Note: the PDK is modified. The flow below ran on ASAP7 with modified .lib files, in which the cells' delays, pin capacitances and power were randomly rescaled. The results are therefore not those of the original ASAP7. The other PDK files (.lef, .gds, wire RC) are unchanged.

### config.mk
export PLATFORM = asap7
export DESIGN_NAME = tri_setup_engine
export DESIGN_NICKNAME = d
export VERILOG_FILES = /design/src/rtl/graphics_type_pkg.sv /design/src/rtl/tri_setup_engine_rotate.sv /design/src/rtl/tri_setup_engine.sv
export SDC_FILE = /design/constraint.sdc
export NUM_CORES = 2
export LEC_CHECK = 0
export BC_NLDM_LIB_FILES = /design/modified/asap7sc7p5t_AO_RVT_FF_nldm_211120.lib /design/modified/asap7sc7p5t_INVBUF_RVT_FF_nldm_220122.lib /design/modified/asap7sc7p5t_OA_RVT_FF_nldm_211120.lib /design/modified/asap7sc7p5t_SIMPLE_RVT_FF_nldm_211120.lib /design/modified/asap7sc7p5t_SEQ_RVT_FF_nldm_220123.lib
export BUFFER_PORTS_ARGS = -buffer_cell BUFx2_ASAP7_75t_R
export CORE_UTILIZATION = 45
export CORNER = BC
export DETAILED_ROUTE_END_ITERATION = 7
export PLACE_DENSITY_LB_ADDON = 0.2
export SYNTH_ARGS = -nofsm -noshare
export SYNTH_HDL_FRONTEND = slang
export SYNTH_SLANG_ARGS = --single-unit
export TNS_END_PERCENT = 1
### constraint.sdc
# times in ps, capacitances in fF
create_clock -name clk -period 2650 [get_ports clk]
set_input_delay 265 -clock clk [delete_from_list [all_inputs] [get_ports clk]]
set_output_delay 265 -clock clk [all_outputs]
set_load 3 [all_outputs]
### src/rtl/graphics_type_pkg.sv
`default_nettype none
// ============================================================================
// Module      : graphics_type_pkg
// Description : Shared geometry types for the scene-object and triangle setup
//               blocks: model vertices, indexed triangles, 4:4:4 color and
//               screen-space triangles. Also holds the setup FSM encoding and
//               the screen-space signed area helper.
// Revision    : 1.0 - initial release
// ============================================================================
package graphics_type_pkg;

    // Screen origin and fixed-point format of the sin/cos inputs
    localparam int SCREEN_CX = 320;
    localparam int SCREEN_CY = 240;
    localparam int Q_FRAC    = 8;

    // Field widths
    localparam int COORD_W  = 10;
    localparam int SCREEN_W = 11;
    localparam int VIDX_W   = 4;
    localparam int TIDX_W   = 4;
    localparam int AREA_W   = 23;

    typedef struct packed {
        logic [3:0] r;
        logic [3:0] g;
        logic [3:0] b;
    } color_t;

    typedef struct packed {
        logic signed [COORD_W-1:0] x;
        logic signed [COORD_W-1:0] y;
        logic signed [COORD_W-1:0] z;
    } vertex_3d_t;

    // Vertex indices are one bit wider than needed for 8 vertices so that
    // out-of-range references can be represented and detected.
    typedef struct packed {
        logic [VIDX_W-1:0] v0;
        logic [VIDX_W-1:0] v1;
        logic [VIDX_W-1:0] v2;
        color_t            color;
    } triangle_t;

    typedef struct packed {
        logic signed [SCREEN_W-1:0] x;
        logic signed [SCREEN_W-1:0] y;
    } screen_vertex_t;

    typedef struct packed {
        screen_vertex_t [0:2] v;
        color_t               color;
        logic [TIDX_W-1:0]    idx;
    } screen_triangle_t;

    typedef enum logic [2:0] {
        ST_IDLE   = 3'd0,
        ST_FETCH  = 3'd1,
        ST_XFORM0 = 3'd2,
        ST_XFORM1 = 3'd3,
        ST_XFORM2 = 3'd4,
        ST_CULL   = 3'd5,
        ST_EMIT   = 3'd6,
        ST_DONE   = 3'd7
    } tse_state_t;

    // Twice the signed screen-space area; negative means the winding faces
    // the viewer (screen Y grows downward).
    function automatic logic signed [AREA_W-1:0] tri_area(
        input screen_vertex_t a,
        input screen_vertex_t b,
        input screen_vertex_t c
    );
        logic signed [AREA_W-1:0] dx1;
        logic signed [AREA_W-1:0] dy1;
        logic signed [AREA_W-1:0] dx2;
        logic signed [AREA_W-1:0] dy2;
        dx1 = AREA_W'(b.x) - AREA_W'(a.x);
        dy1 = AREA_W'(b.y) - AREA_W'(a.y);
        dx2 = AREA_W'(c.x) - AREA_W'(a.x);
        dy2 = AREA_W'(c.y) - AREA_W'(a.y);
        return (dx1 * dy2) - (dx2 * dy1);
    endfunction

endpackage
`default_nettype wire

### src/rtl/tri_setup_engine_rotate.sv
`default_nettype none
// ============================================================================
// Module      : vertex_rotate_y
// Description : Combinational Y-axis rotation of one model vertex followed by
//               orthographic projection to screen space.
// Revision    : 1.0 - initial release
// ============================================================================
module vertex_rotate_y
    import graphics_type_pkg::*;
#(
    parameter int CENTER_X = SCREEN_CX,
    parameter int CENTER_Y = SCREEN_CY
) (
    input  vertex_3d_t         i_vertex,
    input  logic signed [9:0]  i_cos,
    input  logic signed [9:0]  i_sin,
    output screen_vertex_t     o_screen
);

    logic signed [19:0] w_prod_x;
    logic signed [19:0] w_prod_z;
    logic signed [20:0] w_sum;

    // Q1.8 products; the 21-bit sum cannot overflow for 10-bit operands
    assign w_prod_x = i_vertex.x * i_cos;
    assign w_prod_z = i_vertex.z * i_sin;
    assign w_sum    = 21'(w_prod_x) + 21'(w_prod_z);

    // Screen Y grows downward, so model Y is subtracted from the centre
    assign o_screen.x = 11'(21'(CENTER_X) + (w_sum >>> Q_FRAC));
    assign o_screen.y = 11'(11'(CENTER_Y) - 11'(i_vertex.y));

endmodule
`default_nettype wire

### src/rtl/tri_setup_engine.sv
`default_nettype none
// ============================================================================
// Module      : tri_setup_engine
// Description : Walks the triangle list once per start, rotates each vertex
//               about Y, projects to screen space, back-face culls and emits
//               surviving triangles over a valid/ready interface.
// Revision    : 1.0 - initial release
// ============================================================================
module tri_setup_engine
    import graphics_type_pkg::*;
#(
    parameter int NUM_VERTS = 8,
    parameter int NUM_TRIS  = 12,
    parameter int CENTER_X  = SCREEN_CX,
    parameter int CENTER_Y  = SCREEN_CY,
    parameter bit CULL_EN   = 1'b1
) (
    input  logic              clk,
    input  logic              rst,
    input  logic              start,
    input  logic signed [9:0] cos_q,
    input  logic signed [9:0] sin_q,
    input  vertex_3d_t        vertices  [0:NUM_VERTS-1],
    input  triangle_t         triangles [0:NUM_TRIS-1],
    output logic              out_valid,
    input  logic              out_ready,
    output screen_triangle_t  out_tri,
    output logic              busy,
    output logic              done
);

    localparam int VSEL_W = $clog2(NUM_VERTS);
    localparam logic [TIDX_W-1:0] C_LAST_IDX = TIDX_W'(NUM_TRIS - 1);

    tse_state_t           r_state_q,     w_state_d;
    logic [TIDX_W-1:0]    r_idx_q,       w_idx_d;
    triangle_t            r_tri_q,       w_tri_d;
    logic signed [9:0]    r_cos_q,       w_cos_d;
    logic signed [9:0]    r_sin_q,       w_sin_d;
    screen_vertex_t [0:2] r_sv_q,        w_sv_d;
    logic                 r_out_valid_q, w_out_valid_d;
    screen_triangle_t     r_out_tri_q,   w_out_tri_d;
    logic                 r_busy_q,      w_busy_d;
    logic                 r_done_q,      w_done_d;

    logic [VIDX_W-1:0]        w_vidx;
    vertex_3d_t               w_vtx;
    screen_vertex_t           w_rot;
    logic signed [AREA_W-1:0] w_area;
    logic                     w_keep;
    logic                     w_last;

    // Pick the vertex index for the transform step currently in progress
    always_comb begin
        w_vidx = r_tri_q.v0;
        case (r_state_q)
            ST_XFORM1: w_vidx = r_tri_q.v1;
            ST_XFORM2: w_vidx = r_tri_q.v2;
            default:   w_vidx = r_tri_q.v0;
        endcase
    end

    // Out-of-range indices read as the origin rather than aliasing a vertex
    assign w_vtx = ({1'b0, w_vidx} < (VIDX_W + 1)'(NUM_VERTS)) ?
                   vertices[w_vidx[VSEL_W-1:0]] : '0;

    vertex_rotate_y #(
        .CENTER_X (CENTER_X),
        .CENTER_Y (CENTER_Y)
    ) u_rotate (
        .i_vertex (w_vtx),
        .i_cos    (r_cos_q),
        .i_sin    (r_sin_q),
        .o_screen (w_rot)
    );

    assign w_area = tri_area(r_sv_q[0], r_sv_q[1], r_sv_q[2]);
    assign w_keep = !CULL_EN || (w_area < AREA_W'(0));
    assign w_last = (r_idx_q == C_LAST_IDX);

    // Next-state and datapath update for the per-triangle sequence
    always_comb begin
        w_state_d     = r_state_q;
        w_idx_d       = r_idx_q;
        w_tri_d       = r_tri_q;
        w_cos_d       = r_cos_q;
        w_sin_d       = r_sin_q;
        w_sv_d        = r_sv_q;
        w_out_valid_d = r_out_valid_q;
        w_out_tri_d   = r_out_tri_q;
        case (r_state_q)
            ST_IDLE: begin
                if (start) begin
                    w_state_d = ST_FETCH;
                    w_idx_d   = '0;
                    w_cos_d   = cos_q;
                    w_sin_d   = sin_q;
                end
            end
            ST_FETCH: begin
                w_tri_d   = triangles[r_idx_q];
                w_state_d = ST_XFORM0;
            end
            ST_XFORM0: begin
                w_sv_d[0] = w_rot;
                w_state_d = ST_XFORM1;
            end
            ST_XFORM1: begin
                w_sv_d[1] = w_rot;
                w_state_d = ST_XFORM2;
            end
            ST_XFORM2: begin
                w_sv_d[2] = w_rot;
                w_state_d = ST_CULL;
            end
            ST_CULL: begin
                if (w_keep) begin
                    w_out_tri_d.v     = r_sv_q;
                    w_out_tri_d.color = r_tri_q.color;
                    w_out_tri_d.idx   = r_idx_q;
                    w_out_valid_d     = 1'b1;
                    w_state_d         = ST_EMIT;
                end else if (w_last) begin
                    w_state_d = ST_DONE;
                end else begin
                    w_idx_d   = r_idx_q + TIDX_W'(1);
                    w_state_d = ST_FETCH;
                end
            end
            ST_EMIT: begin
                if (out_ready) begin
                    w_out_valid_d = 1'b0;
                    if (w_last) begin
                        w_state_d = ST_DONE;
                    end else begin
                        w_idx_d   = r_idx_q + TIDX_W'(1);
                        w_state_d = ST_FETCH;
                    end
                end
            end
            ST_DONE: begin
                w_state_d = ST_IDLE;
            end
            default: begin
                w_state_d = ST_IDLE;
            end
        endcase
        w_busy_d = (w_state_d != ST_IDLE);
        w_done_d = (w_state_d == ST_DONE);
    end

    // State and registered outputs; reset abandons any in-flight triangle
    always_ff @(posedge clk) begin
        if (rst) begin
            r_state_q     <= ST_IDLE;
            r_idx_q       <= '0;
            r_tri_q       <= '0;
            r_cos_q       <= '0;
            r_sin_q       <= '0;
            r_sv_q        <= '0;
            r_out_valid_q <= 1'b0;
            r_out_tri_q   <= '0;
            r_busy_q      <= 1'b0;
            r_done_q      <= 1'b0;
        end else begin
            r_state_q     <= w_state_d;
            r_idx_q       <= w_idx_d;
            r_tri_q       <= w_tri_d;
            r_cos_q       <= w_cos_d;
            r_sin_q       <= w_sin_d;
            r_sv_q        <= w_sv_d;
            r_out_valid_q <= w_out_valid_d;
            r_out_tri_q   <= w_out_tri_d;
            r_busy_q      <= w_busy_d;
            r_done_q      <= w_done_d;
        end
    end

    assign out_valid = r_out_valid_q;
    assign out_tri   = r_out_tri_q;
    assign busy      = r_busy_q;
    assign done      = r_done_q;

endmodule
`default_nettype wire

### asap7_excerpts/config.mk
# Excerpt of asap7/config.mk
# A value set with ?= is a default, which the design's own settings replace.
export DONT_USE_CELLS          = *x1p*_ASAP7* *xp*_ASAP7*
export DONT_USE_CELLS          += SDF* ICG*
export PLACE_DENSITY ?= 0.60
export MIN_ROUTING_LAYER       ?= M2
export MIN_CLK_ROUTING_LAYER   ?= M4
export MAX_ROUTING_LAYER       ?= M7
### asap7_excerpts/tech.lef
# Excerpt of asap7/lef/asap7_tech_1x_201209.lef
LAYER M1
  TYPE ROUTING ;
  DIRECTION VERTICAL ;
  PITCH 0.036 ;
  WIDTH 0.018 ;
END M1
LAYER M2
  TYPE ROUTING ;
  DIRECTION HORIZONTAL ;
  WIDTH 0.018 ;
  PITCH 0.045 0.036 ;
END M2
LAYER M3
  TYPE ROUTING ;
  DIRECTION VERTICAL ;
  PITCH 0.036 ;
  WIDTH 0.018 ;
END M3
LAYER M4
  TYPE ROUTING ;
  DIRECTION HORIZONTAL ;
  PITCH 0.048 ;
  WIDTH 0.024 ;
END M4
LAYER M5
  TYPE ROUTING ;
  DIRECTION VERTICAL ;
  PITCH 0.048 ;
  WIDTH 0.024 ;
END M5
LAYER M6
  TYPE ROUTING ;
  DIRECTION HORIZONTAL ;
  PITCH 0.064 ;
  WIDTH 0.032 ;
END M6
LAYER M7
  TYPE ROUTING ;
  DIRECTION VERTICAL ;
  PITCH 0.064 ;
  WIDTH 0.032 ;
  TYPE ROUTING ;
  DIRECTION VERTICAL ;
END M7
# Excerpt of asap7/lef/asap7sc7p5t_28_R_1x_220121a.lef
SITE asap7sc7p5t
  CLASS CORE ;
  SIZE 0.054 BY 0.270 ;
END asap7sc7p5t
### asap7_excerpts/setRC.tcl
# Excerpt of asap7/setRC.tcl
# kohm/um and fF/um, for estimates until the routed wires are extracted.
set_layer_rc -layer M2 -resistance 4.62311E-02 -capacitance 1.84542E-01
set_layer_rc -layer M3 -resistance 3.63251E-02 -capacitance 1.53955E-01
set_layer_rc -layer M4 -resistance 2.03083E-02 -capacitance 1.89434E-01
set_layer_rc -layer M5 -resistance 1.93005E-02 -capacitance 1.71593E-01
set_layer_rc -layer M6 -resistance 1.18619E-02 -capacitance 1.76146E-01
set_layer_rc -layer M7 -resistance 1.25311E-02 -capacitance 1.47030E-01
set_wire_rc -signal -resistance 3.23151E-02 -capacitance 1.73323E-01
set_wire_rc -clock -resistance 5.13971E-02 -capacitance 1.44549E-01
### asap7_excerpts/modified/cells.lib
/* modified .lib: these are not the original PDK's values */
/* Excerpt of the modified library that the flow read. Cells: for some kinds of gate, the type with
   the most instances after synthesis. Some cells of the worst setup path after layout are included.
   Some of that path's arcs have their delay table, with only the index points near the path's slews
   and loads. Of an arc's conditions, only those that set its delay on the path are kept. The other
   tables are samples, cut to their first index points. Units and nominal conditions, the same in
   each file, are given once. Other cells, attributes and tables are omitted. */
/* /design/modified/asap7sc7p5t_AO_RVT_FF_nldm_211120.lib (modified) */
library (asap7sc7p5t_AO_RVT_FF_nldm_211120) {
  delay_model : table_lookup;
  capacitive_load_unit (1,ff);
  leakage_power_unit : "1pW";
  time_unit : "1ps";
  voltage_unit : "1V";
  nom_voltage : 0.77;
  lu_table_template (delay_template_7x7_x1) {
    variable_1 : input_net_transition;
    variable_2 : total_output_net_capacitance;
  }
  cell (AO21x1_ASAP7_75t_R) {
    area : 0.08748;
    leakage_power () {
      value : 62.3315;
    }
    pin (Y) {
      direction : output;
      function : "(A1 * A2) + (B)";
      timing () {
        related_pin : "A1";
        timing_sense : positive_unate;
        timing_type : combinational;
        cell_rise (delay_template_7x7_x1) {
          index_1 ("5, 10");
          index_2 ("0.72, 1.44, 2.88");
          values ( \
            "13.1669, 15.5959, 19.9466", \
            "14.1044, 16.5374, 20.8823" \
          );
        }
      }
    }
    pin (A1) {
      direction : input;
      capacitance : 0.489806;
    }
    pin (A2) {
      direction : input;
      capacitance : 0.500997;
    }
    pin (B) {
      direction : input;
      capacitance : 0.501226;
    }
  }
}
/* /design/modified/asap7sc7p5t_INVBUF_RVT_FF_nldm_220122.lib (modified) */
library (asap7sc7p5t_INVBUF_RVT_FF_nldm_211120) {
  lu_table_template (delay_template_7x7_x1) {
    variable_1 : input_net_transition;
    variable_2 : total_output_net_capacitance;
  }
  power_lut_template (power_template_7x7_x1) {
    variable_1 : input_transition_time;
    variable_2 : total_output_net_capacitance;
  }
  cell (BUFx2_ASAP7_75t_R) {
    area : 0.0729;
    leakage_power () {
      value : 109.593;
    }
    pin (Y) {
      direction : output;
      function : "A";
    }
    pin (A) {
      direction : input;
      capacitance : 0.461634;
    }
  }
  cell (BUFx3_ASAP7_75t_R) {
    area : 0.08748;
    pin (Y) {
      direction : output;
      function : "A";
      timing () {
        related_pin : "A";
        timing_sense : positive_unate;
        timing_type : combinational;
        cell_fall (delay_template_7x7_x1) {
          index_1 ("80, 160, 320");
          index_2 ("11.52, 23.04, 46.08");
          values ( \
            "69.2055, 86.034, 118.858", \
            "86.8236, 103.754, 136.353", \
            "112.354, 129.959, 162.61" \
          );
        }
      }
    }
    pin (A) {
      direction : input;
      capacitance : 0.55481;
    }
  }
  cell (INVx1_ASAP7_75t_R) {
    area : 0.04374;
    leakage_power () {
      value : 39.7918;
    }
    pin (Y) {
      direction : output;
      function : "!A";
      timing () {
        related_pin : "A";
        timing_sense : negative_unate;
        timing_type : combinational;
        cell_fall (delay_template_7x7_x1) {
          index_1 ("10, 20, 40, 80, 160");
          index_2 ("0.72, 1.44, 2.88, 5.76");
          values ( \
            "9.27938, 12.4606, 17.8504, 28.2201", \
            "11.683, 15.9515, 22.5435, 33.3612", \
            "14.6811, 20.4362, 29.3501, 42.7823", \
            "18.2216, 25.9443, 37.713, 55.9342", \
            "22.0488, 32.3497, 48.1408, 71.9746" \
          );
        }
      }
      internal_power () {
        related_pin : "A";
        rise_power (power_template_7x7_x1) {
          index_1 ("5, 10, 20");
          index_2 ("0.72, 1.44");
          values ( \
            "0.138941, 0.143097", \
            "0.133777, 0.136278", \
            "0.135581, 0.136558" \
          );
        }
      }
    }
    pin (A) {
      direction : input;
      capacitance : 0.587996;
    }
  }
}
/* /design/modified/asap7sc7p5t_OA_RVT_FF_nldm_211120.lib (modified) */
library (asap7sc7p5t_OA_RVT_FF_nldm_211120) {
  lu_table_template (delay_template_7x7_x1) {
    variable_1 : input_net_transition;
    variable_2 : total_output_net_capacitance;
  }
  cell (OA211x2_ASAP7_75t_R) {
    area : 0.11664;
    leakage_power () {
      value : 96.6856;
    }
    pin (Y) {
      direction : output;
      function : "(A1 * B * C) + (A2 * B * C)";
      timing () {
        related_pin : "B";
        timing_sense : positive_unate;
        timing_type : combinational;
        when : "(A1 * !A2 * C)";
        cell_rise (delay_template_7x7_x1) {
          index_1 ("20, 40");
          index_2 ("1.44, 2.88");
          values ( \
            "34.2469, 38.4994", \
            "39.1911, 43.4799" \
          );
        }
      }
    }
    pin (A1) {
      direction : input;
      capacitance : 0.503284;
    }
    pin (A2) {
      direction : input;
      capacitance : 0.53049;
    }
    pin (B) {
      direction : input;
      capacitance : 0.406426;
    }
    pin (C) {
      direction : input;
      capacitance : 0.415953;
    }
  }
}
/* /design/modified/asap7sc7p5t_SIMPLE_RVT_FF_nldm_211120.lib (modified) */
library (asap7sc7p5t_SIMPLE_RVT_FF_nldm_250407) {
  lu_table_template (delay_template_7x7) {
    variable_1 : input_net_transition;
    variable_2 : total_output_net_capacitance;
  }
  power_lut_template (power_template_7x7) {
    variable_1 : input_transition_time;
    variable_2 : total_output_net_capacitance;
  }
  cell (AND2x2_ASAP7_75t_R) {
    area : 0.08748;
    cell_leakage_power : 54.8337;
    leakage_power () {
      value : 54.8337;
    }
    pin (Y) {
      direction : output;
      function : "(A * B)";
      timing () {
        related_pin : "B";
        timing_sense : positive_unate;
        timing_type : combinational;
        cell_fall (delay_template_7x7) {
          index_1 ("10, 20, 40");
          index_2 ("1.44, 2.88, 5.76");
          values ( \
            "16.0386, 18.3493, 22.288", \
            "19.3327, 21.6276, 25.5836", \
            "24.287, 26.7271, 30.7829" \
          );
        }
      }
    }
    pin (A) {
      direction : input;
      capacitance : 0.605114;
    }
    pin (B) {
      direction : input;
      capacitance : 0.617402;
    }
  }
  cell (FAx1_ASAP7_75t_R) {
    area : 0.20412;
    cell_leakage_power : 110.527;
    leakage_power () {
      value : 110.527;
    }
    pin (CON) {
      direction : output;
      function : "(!A * !B) + (!A * !CI) + (!B * !CI)";
      internal_power () {
        related_pin : "CI";
        rise_power (power_template_7x7) {
          index_1 ("5, 10");
          index_2 ("0.72, 1.44, 2.88");
          values ( \
            "0.445399, 0.448466, 0.450726", \
            "0.438844, 0.443655, 0.447809" \
          );
        }
      }
    }
    pin (SN) {
      direction : output;
      function : "(A * B * !CI) + (A * !B * CI) + (!A * B * CI) + (!A * !B * !CI)";
    }
    pin (A) {
      direction : input;
      capacitance : 2.28847;
    }
    pin (B) {
      direction : input;
      capacitance : 2.51102;
    }
    pin (CI) {
      direction : input;
      capacitance : 1.84944;
    }
  }
  cell (MAJx2_ASAP7_75t_R) {
    area : 0.13122;
    pin (Y) {
      direction : output;
      function : "(A * B) + (A * C) + (B * C)";
      timing () {
        related_pin : "C";
        timing_sense : positive_unate;
        timing_type : combinational;
        when : "(A * !B)";
        cell_rise (delay_template_7x7) {
          index_1 ("5, 10, 20, 40, 80, 160");
          index_2 ("1.44, 2.88");
          values ( \
            "24.8729, 28.6258", \
            "26.4603, 30.211", \
            "29.249, 33.005", \
            "33.4872, 37.3178", \
            "39.4564, 43.4159", \
            "46.8112, 51.0236" \
          );
        }
      }
    }
    pin (A) {
      direction : input;
      capacitance : 0.7393;
    }
    pin (B) {
      direction : input;
      capacitance : 1.40078;
    }
    pin (C) {
      direction : input;
      capacitance : 1.20631;
    }
  }
  cell (NAND2x1_ASAP7_75t_R) {
    area : 0.08748;
    cell_leakage_power : 59.8787;
    leakage_power () {
      value : 59.8787;
    }
    pin (Y) {
      direction : output;
      function : "(!A) + (!B)";
      timing () {
        related_pin : "B";
        timing_sense : negative_unate;
        timing_type : combinational;
        cell_rise (delay_template_7x7) {
          index_1 ("80, 160");
          index_2 ("0.72, 1.44, 2.88");
          values ( \
            "31.0243, 39.2176, 52.1631", \
            "43.9496, 54.4909, 71.7312" \
          );
        }
      }
    }
    pin (A) {
      direction : input;
      capacitance : 0.917133;
    }
    pin (B) {
      direction : input;
      capacitance : 0.918467;
    }
  }
  cell (NOR2x1_ASAP7_75t_R) {
    area : 0.08748;
    cell_leakage_power : 27.9825;
    leakage_power () {
      value : 27.9825;
    }
    pin (Y) {
      direction : output;
      function : "(!A * !B)";
    }
    pin (A) {
      direction : input;
      capacitance : 0.99139;
    }
    pin (B) {
      direction : input;
      capacitance : 1.00481;
    }
  }
  cell (NOR2x2_ASAP7_75t_R) {
    area : 0.1458;
    pin (Y) {
      direction : output;
      function : "(!A * !B)";
      timing () {
        related_pin : "A";
        timing_sense : negative_unate;
        timing_type : combinational;
        cell_fall (delay_template_7x7) {
          index_1 ("80, 160");
          index_2 ("23.04, 46.08, 92.16");
          values ( \
            "72.7973, 108.665, 178.468", \
            "95.6043, 140.249, 212.322" \
          );
        }
      }
    }
    pin (A) {
      direction : input;
      capacitance : 1.91856;
    }
    pin (B) {
      direction : input;
      capacitance : 2.02619;
    }
  }
  cell (OR2x2_ASAP7_75t_R) {
    area : 0.08748;
    cell_leakage_power : 85.4392;
    leakage_power () {
      value : 85.4392;
    }
    pin (Y) {
      direction : output;
      function : "(A) + (B)";
      timing () {
        related_pin : "A";
        timing_sense : positive_unate;
        timing_type : combinational;
        cell_rise (delay_template_7x7) {
          index_1 ("5, 10, 20");
          index_2 ("1.44, 2.88, 5.76");
          values ( \
            "26.7105, 31.1149, 38.8794", \
            "29.629, 34.022, 41.8009", \
            "35.1296, 39.5225, 47.2807" \
          );
        }
      }
    }
    pin (A) {
      direction : input;
      capacitance : 0.499484;
    }
    pin (B) {
      direction : input;
      capacitance : 0.497677;
    }
  }
  cell (XNOR2x2_ASAP7_75t_R) {
    area : 0.16038;
    cell_leakage_power : 148.19;
    leakage_power () {
      value : 148.19;
    }
    pin (Y) {
      direction : output;
      function : "(A * B) + (!A * !B)";
      timing () {
        related_pin : "B";
        timing_sense : negative_unate;
        timing_type : combinational;
        when : "!A";
        cell_fall (delay_template_7x7) {
          index_1 ("20, 40, 80");
          index_2 ("1.44, 2.88, 5.76");
          values ( \
            "47.3164, 51.7468, 59.0314", \
            "51.8357, 56.2255, 63.4475", \
            "58.1621, 62.5186, 69.7709" \
          );
        }
      }
    }
    pin (A) {
      direction : input;
      capacitance : 1.26622;
    }
    pin (B) {
      direction : input;
      capacitance : 1.18678;
    }
  }
}
/* /design/modified/asap7sc7p5t_SEQ_RVT_FF_nldm_220123.lib (modified) */
library (asap7sc7p5t_SEQ_RVT_FF_nldm_220123) {
  lu_table_template (delay_template_7x7) {
    variable_1 : input_net_transition;
    variable_2 : total_output_net_capacitance;
  }
  power_lut_template (passive_power_template_7x1) {
    variable_1 : input_transition_time;
  }
  cell (DFFHQNx1_ASAP7_75t_R) {
    area : 0.2916;
    leakage_power () {
      value : 165.768;
    }
    pin (QN) {
      direction : output;
      function : "IQN";
      timing () {
        related_pin : "CLK";
        timing_sense : non_unate;
        timing_type : rising_edge;
        cell_rise (delay_template_7x7) {
          index_1 ("10, 20, 40, 80");
          index_2 ("5.76, 11.52");
          values ( \
            "59.5944, 77.4824", \
            "62.4835, 80.3553", \
            "66.6374, 84.509", \
            "72.0428, 89.903" \
          );
        }
      }
    }
    pin (CLK) {
      direction : input;
      capacitance : 0.621192;
      internal_power () {
        when : "(!D * !QN)";
        fall_power (passive_power_template_7x1) {
          index_1 ("5, 10");
          values ( \
            "0.569352, 0.564756" \
          );
        }
      }
    }
    pin (D) {
      direction : input;
      capacitance : 0.739406;
    }
    ff (IQN,IQNN) {
      clocked_on : "CLK";
      next_state : "!D";
    }
  }
}
The following results are with the modified .lib, not the original.
# Yosys cells after proc, flatten, opt, wreduce, memory -nomap -nowiden
# Index checks and enable logic that the tools add are counted.
[totals] reg_bits=202 latchBits=0 mem_bits_rw=0 mem_bits_ro=0 inputBits=552 output_inout_bits=85 word_cells=90 mem_count=0
[op_classes] add_sub_neg=9 multipliers=4 div_mod_pow=0 n_lt_le_gt_ge=4 n_eq_ne=13 n_shift=0 muxes=21 bitwise=2 reduce_logical=8
[op_table] cell="binary-select mux 24 bit (select 4 bit)" n=1
[op_table] cell="binary-select mux 30 bit (select 3 bit)" n=1
[op_table] cell="two-way mux 30 bit" n=3
[op_table] cell="two-way mux 24 bit" n=2
[op_table] cell="subtractor 11 x 11 -> 12 bit" n=4
[op_table] cell="multiplier 12 x 12 -> 23 bit" n=2
[op_table] cell="multiplier 10 x 10 -> 19 bit" n=2
[op_table] cell="one-hot mux 3 bit (8 select lines)" n=1
[op_table] cell="< comparator 23 x 1 -> 1 bit, second input constant" n=1
[op_table] cell="subtractor 23 bit" n=1
[op_table] cell="adder 19 bit" n=1
[op_table] cell="two-way mux 4 bit" n=4
[op_table] cell="equality test 3 bit, second input constant" n=5
[op_table] cell="two-way mux 3 bit" n=4
[op_table] cell="one-hot mux 4 bit (3 select lines)" n=1
[op_table] cell="adder 10 x 11 -> 11 bit, first input constant" n=1
[op_table] cell="subtractor 9 x 10 -> 11 bit, first input constant" n=1
[op_table] cell="!= test 2 bit, second input constant" n=4
[op_table] cell="one-hot mux 4 bit (2 select lines)" n=1
[op_table] cell="equality test 3 x 2 -> 1 bit, second input constant" n=2
[op_table] cell="nonzero test 3 bit" n=2
[op_table] cell=">= comparator 5 bit, second input constant" n=1
[op_table] cell="NOT 4 -> 5 bit" n=1
[op_table] cell="adder 4 x 1 -> 4 bit, second input constant" n=1
[op_table] cell="other kinds (12)" n=14

# Longest topological paths before layout
[logic_depth] ltp_word=10 ltp_mapped=49 ltp_nobuf=45

# Modules after synthesis
# A second synthesis with hierarchy kept.
[unflattened] cells_unflattened=4485 area_unflattened_um2=487.686
[by_module_without_submodules] module="tri_setup_engine" instances=1 cells_per_inst=3418 area_each_um2=375.741 seq_area_each_um2=58.903
[by_module_without_submodules] module="vertex_rotate_y" instances=1 cells_per_inst=1067 area_each_um2=111.945 seq_area_each_um2=0.000

# Least setup slack after synthesis
# OpenSTA, ideal clock, no wires.
[synth_path] path_kind="flip-flop to flip-flop" startpoint="reg r_sv_q[55] (netlist bit)" endpoint="reg r_out_tri_q (netlist bit out_tri[61])" setup_ps=13.2 t_arrival_ps=1958.6 required_time_ps=2636.8 setup_slack_ps=678.2 stages_incl_launch_ff=44 n_path_buf=5 synth_period_minus_slack_ps=1971.8 path_cell_list="DFFHQNx1 > BUFx2 > INVx1 > AND2x2 > MAJx2 > MAJx2 > FAx1 > MAJx2 > MAJx2 > MAJx2 > MAJx2 > MAJx2 > MAJx2 > FAx1 > BUFx2 > BUFx2 > NAND2x1 > FAx1 > [... 8 more ...] > INVx1 > FAx1 > XNOR2x2 > XNOR2x2 > XNOR2x2 > XNOR2x2 > XNOR2x2 > XNOR2x1 > XNOR2x2 > XNOR2x1 > XNOR2x2 > XNOR2x1 > XNOR2x1 > XNOR2x2 > BUFx6f > BUFx3 > OR3x1 > OA211x2"
[synth_between] elab_chain_cells=5 word_cells_on_any_way=7 cone_classes="add/sub (3); mul (2); order compare (1); reduce/logical (1)"
[synth_rtl] item="start, declared" line_no="tri_setup_engine.sv:40" text="screen_vertex_t [0:2] r_sv_q, w_sv_d;"
[synth_rtl] item="start signal, assigned" line_no="tri_setup_engine.sv:171" text="r_sv_q <= w_sv_d;"
[synth_rtl] item="subtractor 11 x 11 -> 12 bit, on equally long branches" line_no="graphics_type_pkg.sv:78, graphics_type_pkg.sv:80"
[synth_rtl] item="multiplier 12 x 12 -> 23 bit" line_no="graphics_type_pkg.sv:82" text="return (dx1 * dy2) - (dx2 * dy1);"
[synth_rtl] item="subtractor 23 bit *" line_no="graphics_type_pkg.sv:82"
[synth_rtl] item="< comparator 23 x 1 -> 1 bit *" line_no="tri_setup_engine.sv:78" text="assign w_keep = !CULL_EN || (w_area < AREA_W'(0));"
[synth_rtl] item="AND reduction 2 bit (no source line) *"
[synth_rtl] item="end signal, assigned" line_no="tri_setup_engine.sv:173" text="r_out_tri_q <= w_out_tri_d;"
[synth_rtl] item="end, declared" line_no="tri_setup_engine.sv:42" text="screen_triangle_t r_out_tri_q, w_out_tri_d;"
# Mark *: on every way between the ends. The rest lies on a longest branch, timed or not.
# A chain may end at the register's enable or synchronous reset.

# Worst setup path after layout
[layout_path] startpoint="reg r_sv_q[55] (netlist bit)" endpoint="reg r_out_tri_q (netlist bit out_tri[16])"
# Same word-level chain as after synthesis.

# The excerpt's cells in the synthesized netlist
[synth_cell_usage] cell_type="INVx1" n=933 total_area_um2=40.809
[synth_cell_usage] cell_type="FAx1" n=466 total_area_um2=95.120
[synth_cell_usage] cell_type="AO21x1" n=381 total_area_um2=33.330
[synth_cell_usage] cell_type="NAND2x1" n=362 total_area_um2=31.668
[synth_cell_usage] cell_type="OA211x2" n=325 total_area_um2=37.908
[synth_cell_usage] cell_type="AND2x2" n=322 total_area_um2=28.169
[synth_cell_usage] cell_type="BUFx2" n=314 total_area_um2=22.891
[synth_cell_usage] cell_type="XNOR2x2" n=214 total_area_um2=34.321
[synth_cell_usage] cell_type="DFFHQNx1" n=202 total_area_um2=58.903
[synth_cell_usage] cell_type="NOR2x1" n=189 total_area_um2=16.534
[synth_cell_usage] cell_type="OR2x2" n=175 total_area_um2=15.309
[synth_cell_usage] cell_type="MAJx2" n=87 total_area_um2=11.416
[synth_cell_usage] cell_type="BUFx3" n=12 total_area_um2=1.050
[synth_cell_usage] cell_type="other types (28)" n=573 total_area_um2=64.648
[synth_cell_usage] cell_type="total" n=4555 total_area_um2=492.075

# Slew, load and delay along the final worst setup path
# With extracted wires. A load is pins plus wire; the timer also models wire resistance, so a delay can differ from the table's value at that load.
[layout_launch] path_kind="flip-flop to flip-flop" launch_clock_arrival_ps=121.4
[layout_arcs] cell_type="DFFHQNx1" arc="CLK->QN" edges="rise->rise" input_wire_delay_ps=0.0 input_transition_ps=23.9 load_fF=7.07 arc_delay_ps=67.2 out_arrival_ps=188.6
[layout_arcs] cell_type="INVx1" arc="A->Y" edges="rise->fall" input_wire_delay_ps=0.3 input_transition_ps=56.8 load_fF=2.28 arc_delay_ps=28.6 out_arrival_ps=217.5
[layout_arcs] cell_type="AND2x2" arc="B->Y" edges="fall->fall" input_wire_delay_ps=0.1 input_transition_ps=37.3 load_fF=2.11 arc_delay_ps=24.7 out_arrival_ps=242.2
[layout_arcs] cell_type="FAx1" arc="CI->CON" edges="fall->rise" input_wire_delay_ps=0.2 input_transition_ps=10.4 load_fF=2.05 arc_delay_ps=32.1 out_arrival_ps=274.5
[layout_arcs] cell_type="MAJx2" arc="C->Y" edges="rise->rise" input_wire_delay_ps=0.2 input_transition_ps=66.5 load_fF=1.34 arc_delay_ps=37.1 out_arrival_ps=311.8
[layout_arcs] cell_type="MAJx2" arc="C->Y" edges="rise->rise" input_wire_delay_ps=0.1 input_transition_ps=13.6 load_fF=2.60 arc_delay_ps=30.4 out_arrival_ps=342.3
[layout_arcs] cell_type="MAJx2" arc="C->Y" edges="rise->rise" input_wire_delay_ps=0.1 input_transition_ps=19.6 load_fF=1.26 arc_delay_ps=28.6 out_arrival_ps=371.1
[layout_arcs] cell_type="MAJx2" arc="C->Y" edges="rise->rise" input_wire_delay_ps=0.1 input_transition_ps=14.0 load_fF=2.08 arc_delay_ps=29.2 out_arrival_ps=400.4
[layout_arcs] cell_type="INVx1" arc="A->Y" edges="rise->fall" input_wire_delay_ps=0.1 input_transition_ps=17.6 load_fF=1.31 arc_delay_ps=14.3 out_arrival_ps=414.9
[layout_arcs] cell_type="MAJx2" arc="C->Y" edges="fall->fall" input_wire_delay_ps=0.1 input_transition_ps=17.2 load_fF=1.32 arc_delay_ps=32.4 out_arrival_ps=447.4
[layout_arcs] cell_type="MAJx2" arc="C->Y" edges="fall->fall" input_wire_delay_ps=0.1 input_transition_ps=13.5 load_fF=2.58 arc_delay_ps=34.3 out_arrival_ps=481.8
[layout_arcs] cell_type="MAJx2" arc="C->Y" edges="fall->fall" input_wire_delay_ps=0.2 input_transition_ps=18.2 load_fF=1.55 arc_delay_ps=33.3 out_arrival_ps=515.2
[layout_arcs] cell_type="[... 20 more ...]"
[layout_arcs] cell_type="XNOR2x2" arc="A->Y" edges="fall->rise" input_wire_delay_ps=0.1 input_transition_ps=14.3 load_fF=2.01 arc_delay_ps=40.4 out_arrival_ps=1627.7
[layout_arcs] cell_type="XNOR2x1" arc="B->Y" edges="rise->rise" input_wire_delay_ps=0.1 input_transition_ps=18.1 load_fF=1.34 arc_delay_ps=30.6 out_arrival_ps=1658.4
[layout_arcs] cell_type="XNOR2x2" arc="B->Y" edges="rise->fall" input_wire_delay_ps=0.1 input_transition_ps=35.7 load_fF=2.50 arc_delay_ps=53.9 out_arrival_ps=1712.4
[layout_arcs] cell_type="XNOR2x1" arc="B->Y" edges="fall->fall" input_wire_delay_ps=0.5 input_transition_ps=20.7 load_fF=1.26 arc_delay_ps=32.3 out_arrival_ps=1745.1
[layout_arcs] cell_type="XNOR2x2" arc="B->Y" edges="fall->rise" input_wire_delay_ps=0.1 input_transition_ps=21.2 load_fF=1.97 arc_delay_ps=43.4 out_arrival_ps=1788.7
[layout_arcs] cell_type="XNOR2x1" arc="A->Y" edges="rise->rise" input_wire_delay_ps=0.1 input_transition_ps=18.8 load_fF=1.95 arc_delay_ps=34.7 out_arrival_ps=1823.5
[layout_arcs] cell_type="XNOR2x1" arc="A->Y" edges="rise->rise" input_wire_delay_ps=0.1 input_transition_ps=38.0 load_fF=1.37 arc_delay_ps=39.2 out_arrival_ps=1862.9
[layout_arcs] cell_type="XNOR2x2" arc="A->Y" edges="rise->rise" input_wire_delay_ps=0.1 input_transition_ps=35.1 load_fF=24.90 arc_delay_ps=87.7 out_arrival_ps=1950.7
[layout_arcs] cell_type="NOR2x2" arc="A->Y" edges="rise->fall" input_wire_delay_ps=19.0 input_transition_ps=156.5 load_fF=55.33 arc_delay_ps=145.0 out_arrival_ps=2114.6
[layout_arcs] cell_type="BUFx3" arc="A->Y" edges="fall->fall" input_wire_delay_ps=13.6 input_transition_ps=245.9 load_fF=27.85 arc_delay_ps=118.6 out_arrival_ps=2246.8
[layout_arcs] cell_type="NAND2x1" arc="B->Y" edges="fall->rise" input_wire_delay_ps=12.8 input_transition_ps=110.6 load_fF=0.46 arc_delay_ps=32.7 out_arrival_ps=2292.2
[layout_arcs] cell_type="OA211x2" arc="B->Y" edges="rise->rise" input_wire_delay_ps=0.0 input_transition_ps=35.5 load_fF=1.11 arc_delay_ps=37.1 out_arrival_ps=2329.3
[layout_path_end] t_arrival_ps=2329.4 required_time_ps=2756.7 setup_slack_ps=427.3

The following results are with the modified .lib, not the original.
==> results.md <==
- Setup TNS: 0 ps
- CP max-delay cell: NOR2x2
- Synth top area cells: FAx1 19%, DFFHQNx1 12%, INVx1 8.3%, OA211x2 7.7%, XNOR2x2 7.0%
- Finished Layout Cells: 5227
- GRT overflow: 0
- Row Count: 122
- H-Tree Depth: 1
- GRT Util Overall: 0.140
- Post-DR wirelength/cell: 2.78 um
- Register bit count reported by yosys: between 200 and 250
- Post-CTS setup buffers: 0
- Fillers: around 6300
- FFs w/ async S/R, synth: 0
- Syn Inst Count: approximately 4600
- Crit end category: register
- Min Tclk post-route: 2223 ps
- Final setup margin: ~430 ps
- Vias per inst: around 7.5
- Max Slew Vio Count: 0
- Final Hold Viols: 0
- Clk sinks: roughly 200
- Routed vias: ~39000
- DRT iter0 DRCs: roughly 980
- Die Ht: ~35 um
- Critical path class: register to register
- Crit-path max FO: 67
- TritonCTS clock tree: done
- Yosys top cell area share: 0.193
- Most numerous cell in the Yosys netlist: INVx1
- CTS Buf Count: 15
- Status: completed
- CORE AREA: about 1100 um2
- Peak Freq: 450 MHz
- First-pass GRT wire length: about 21000 um
- Fraction of layout instances using a drive strength above 1: 0.402
- Post-CTS sizing: 0
- Synth Net Count: approximately 5600
- Final net count: slightly below 6000
- Seq/Total Area, Yosys: 0.120
- Post-Synthesis Mean Instance Area: roughly 0.11 um2
- Die Wd: around 35 um
- Placed cell count: roughly 5200
- Finish-stage setup viols: 0
- Hold crit path type: register to register
- CP Launch Type: register
- Post-Route Skew: 10.0 ps
- Post-synthesis cell type count: 41
- CP Data Arrival Time: 2329 ps
- Ports: approximately 640
- Post-Layout Inst Area: roughly 530 um2
- Post-route ant nets: 0
- Footprint of the multi-input gates: around 370 um2
- DR pass1 iterations: 4
- HPWL Detailed: approximately 12000 um
- YS warnings: 1
- RSZ-0062 raised after global routing: no
- Port Buffers: 636
- Clock Pin Slew Worst Setup and Hold Paths: 25 ps
- Max transition margin: 0.127
- Primary FF master, synth: DFFHQNx1
- Final RePlAce weighted congestion: around 0.61
- Post-Route WL: about 15000 um
- Most frequent cells after synthesis: 933 x INVx1, 466 x FAx1, 381 x AO21x1
- Netlist Area Pre-Place: about 490 um2
- Clock Latency Late Sink: 124 ps
- Syn-to-layout area delta: 8.14%
- Root Driver: BUFx8
- CP Data Required Time: around 2800 ps
- Clock buffer depth: 3
- Slew @ Worst Pin: roughly 280 ps
- Hold-fix buffers, CTS: 0
- Full die area: between 1000 and 1500 um2
- DRC viols: 0
- Initial Utilization: 0.453
- Post-synth top area cell: FAx1
- Final worst-path cycle share: 0.839
- ANT cells: 0
- Worst slack at placement: about 470 ps
- Storage cell area: between 50 and 60 um2
- Placed Area: 526 um2
- Number of max-cap violations: 0
- Worst stage delay on the critical path: 145 ps
- Vias in the first global route: about 36000
- Largest net degree at the start of global routing: between 100 and 150
## per-layer routing
layer  up-vias  routed length [um]  GRT usage
M4         410                1660     0.0484
M3        2542                7510      0.304
M2       22100                4730      0.290
M1       13900                   -          -
M7           -                   0          0
M6           0                   0          0
M5           2                 628     0.0357
## state kept, by name, summed over array words and instances (netlist names)
register,count
out_tri,82
r_sv_q,66
r_tri_q,24
r_cos_q,10
r_sin_q,10
r_idx_q,4
r_state_q,3
busy,1
done,1
out_valid,1
## stage by stage
step	hold WS (ps)	utilization
after floorplan	47.3	-
after global placement	48.5	0.484
after detailed placement	50.4	0.484
after CTS	51.3	0.490
after global routing	54.9	0.490
final	51.2	0.490
## worst paths after layout
path	startpoint	end	slack (ps)	cells after the start
max	r_sv_q[55]	out_tri[16]	427	41
min	out_valid	out_valid	51	2
max reg2reg	r_sv_q[55]	out_tri[16]	427	41
min reg2reg	out_valid	out_valid	51	2
## placed cells by master (no fill, tap or decap), types with 3 or more instances in the layout
cell / synthesis / final
INVx1: 933 / 932
BUFx2: 314 / 636
FAx1: 466 / 466
AO21x1: 381 / 379
NAND2x1: 362 / 361
OA211x2: 325 / 325
AND2x2: 322 / 322
XNOR2x2: 214 / 214
DFFHQNx1: 202 / 201
NOR2x1: 189 / 188
OR2x2: 175 / 175
AND3x1: 154 / 154
OR3x1: 106 / 103
XOR2x2: 88 / 88
MAJx2: 87 / 87
OA21x2: 43 / 43
AOI21x1: 37 / 37
BUFx3: 12 / 29
OAI21x1: 28 / 28
OR4x1: 18 / 18
AND4x1: 15 / 15
AO22x1: 13 / 12
BUFx16f: 0 / 12
AO221x1: 11 / 11
AO32x1: 10 / 10
AOI22x1: 6 / 6
OR5x1: 6 / 6
AO31x2: 5 / 5
XNOR2x1: 5 / 5
INVx2: 0 / 5
OA22x2: 4 / 4
NOR3x1: 4 / 4
AND5x1: 4 / 4
BUFx6f: 2 / 4
AO33x2: 3 / 3
INVx3: 0 / 3
OR3x2: 0 / 3
BUFx8: 0 / 3
## area by class of cell
| cell class | count | share of cell area |
|---|---|---|
| well taps | 306 | 0.0168 |
| inverters | 933 | 0.0768 |
| clock buffers | 15 | 0.00822 |
| flip-flops and latches | 202 | 0.111 |
| multi-input cells | 3091 | 0.692 |
| repair buffers | 669 | 0.0930 |
| clock inverters | 11 | 0.00249 |
## worst max-delay path, delay by kind of cell, from the launching register on
kind / cells / cell delay [ps]
AO/OA/AOI/OAI: 1 / 37
adder cells (fa/ha/maj): 16 / 796
buffers and inverters: 7 / 372
AND/OR/NAND/NOR: 4 / 274
flip-flops: 1 / 67
XOR/XNOR: 13 / 606
## logic make-up (layout without fill, tap and decap cells)
group / count (synthesis) / after routing / share of synthesized area
and+or+nand+nor: 1355 / 1355 / 0.243
buffers and inverters: 1262 / 1628 / 0.132
AOI/OAI and AO/OA: 876 / 876 / 0.188
adders and majority gates: 553 / 553 / 0.217
xor gates and xnor gates: 307 / 307 / 0.100
DFF: 202 / 202 / 0.120
Power is not shown: default switching activity piles up to over one toggle a cycle in this logic, so the estimate is an artifact.
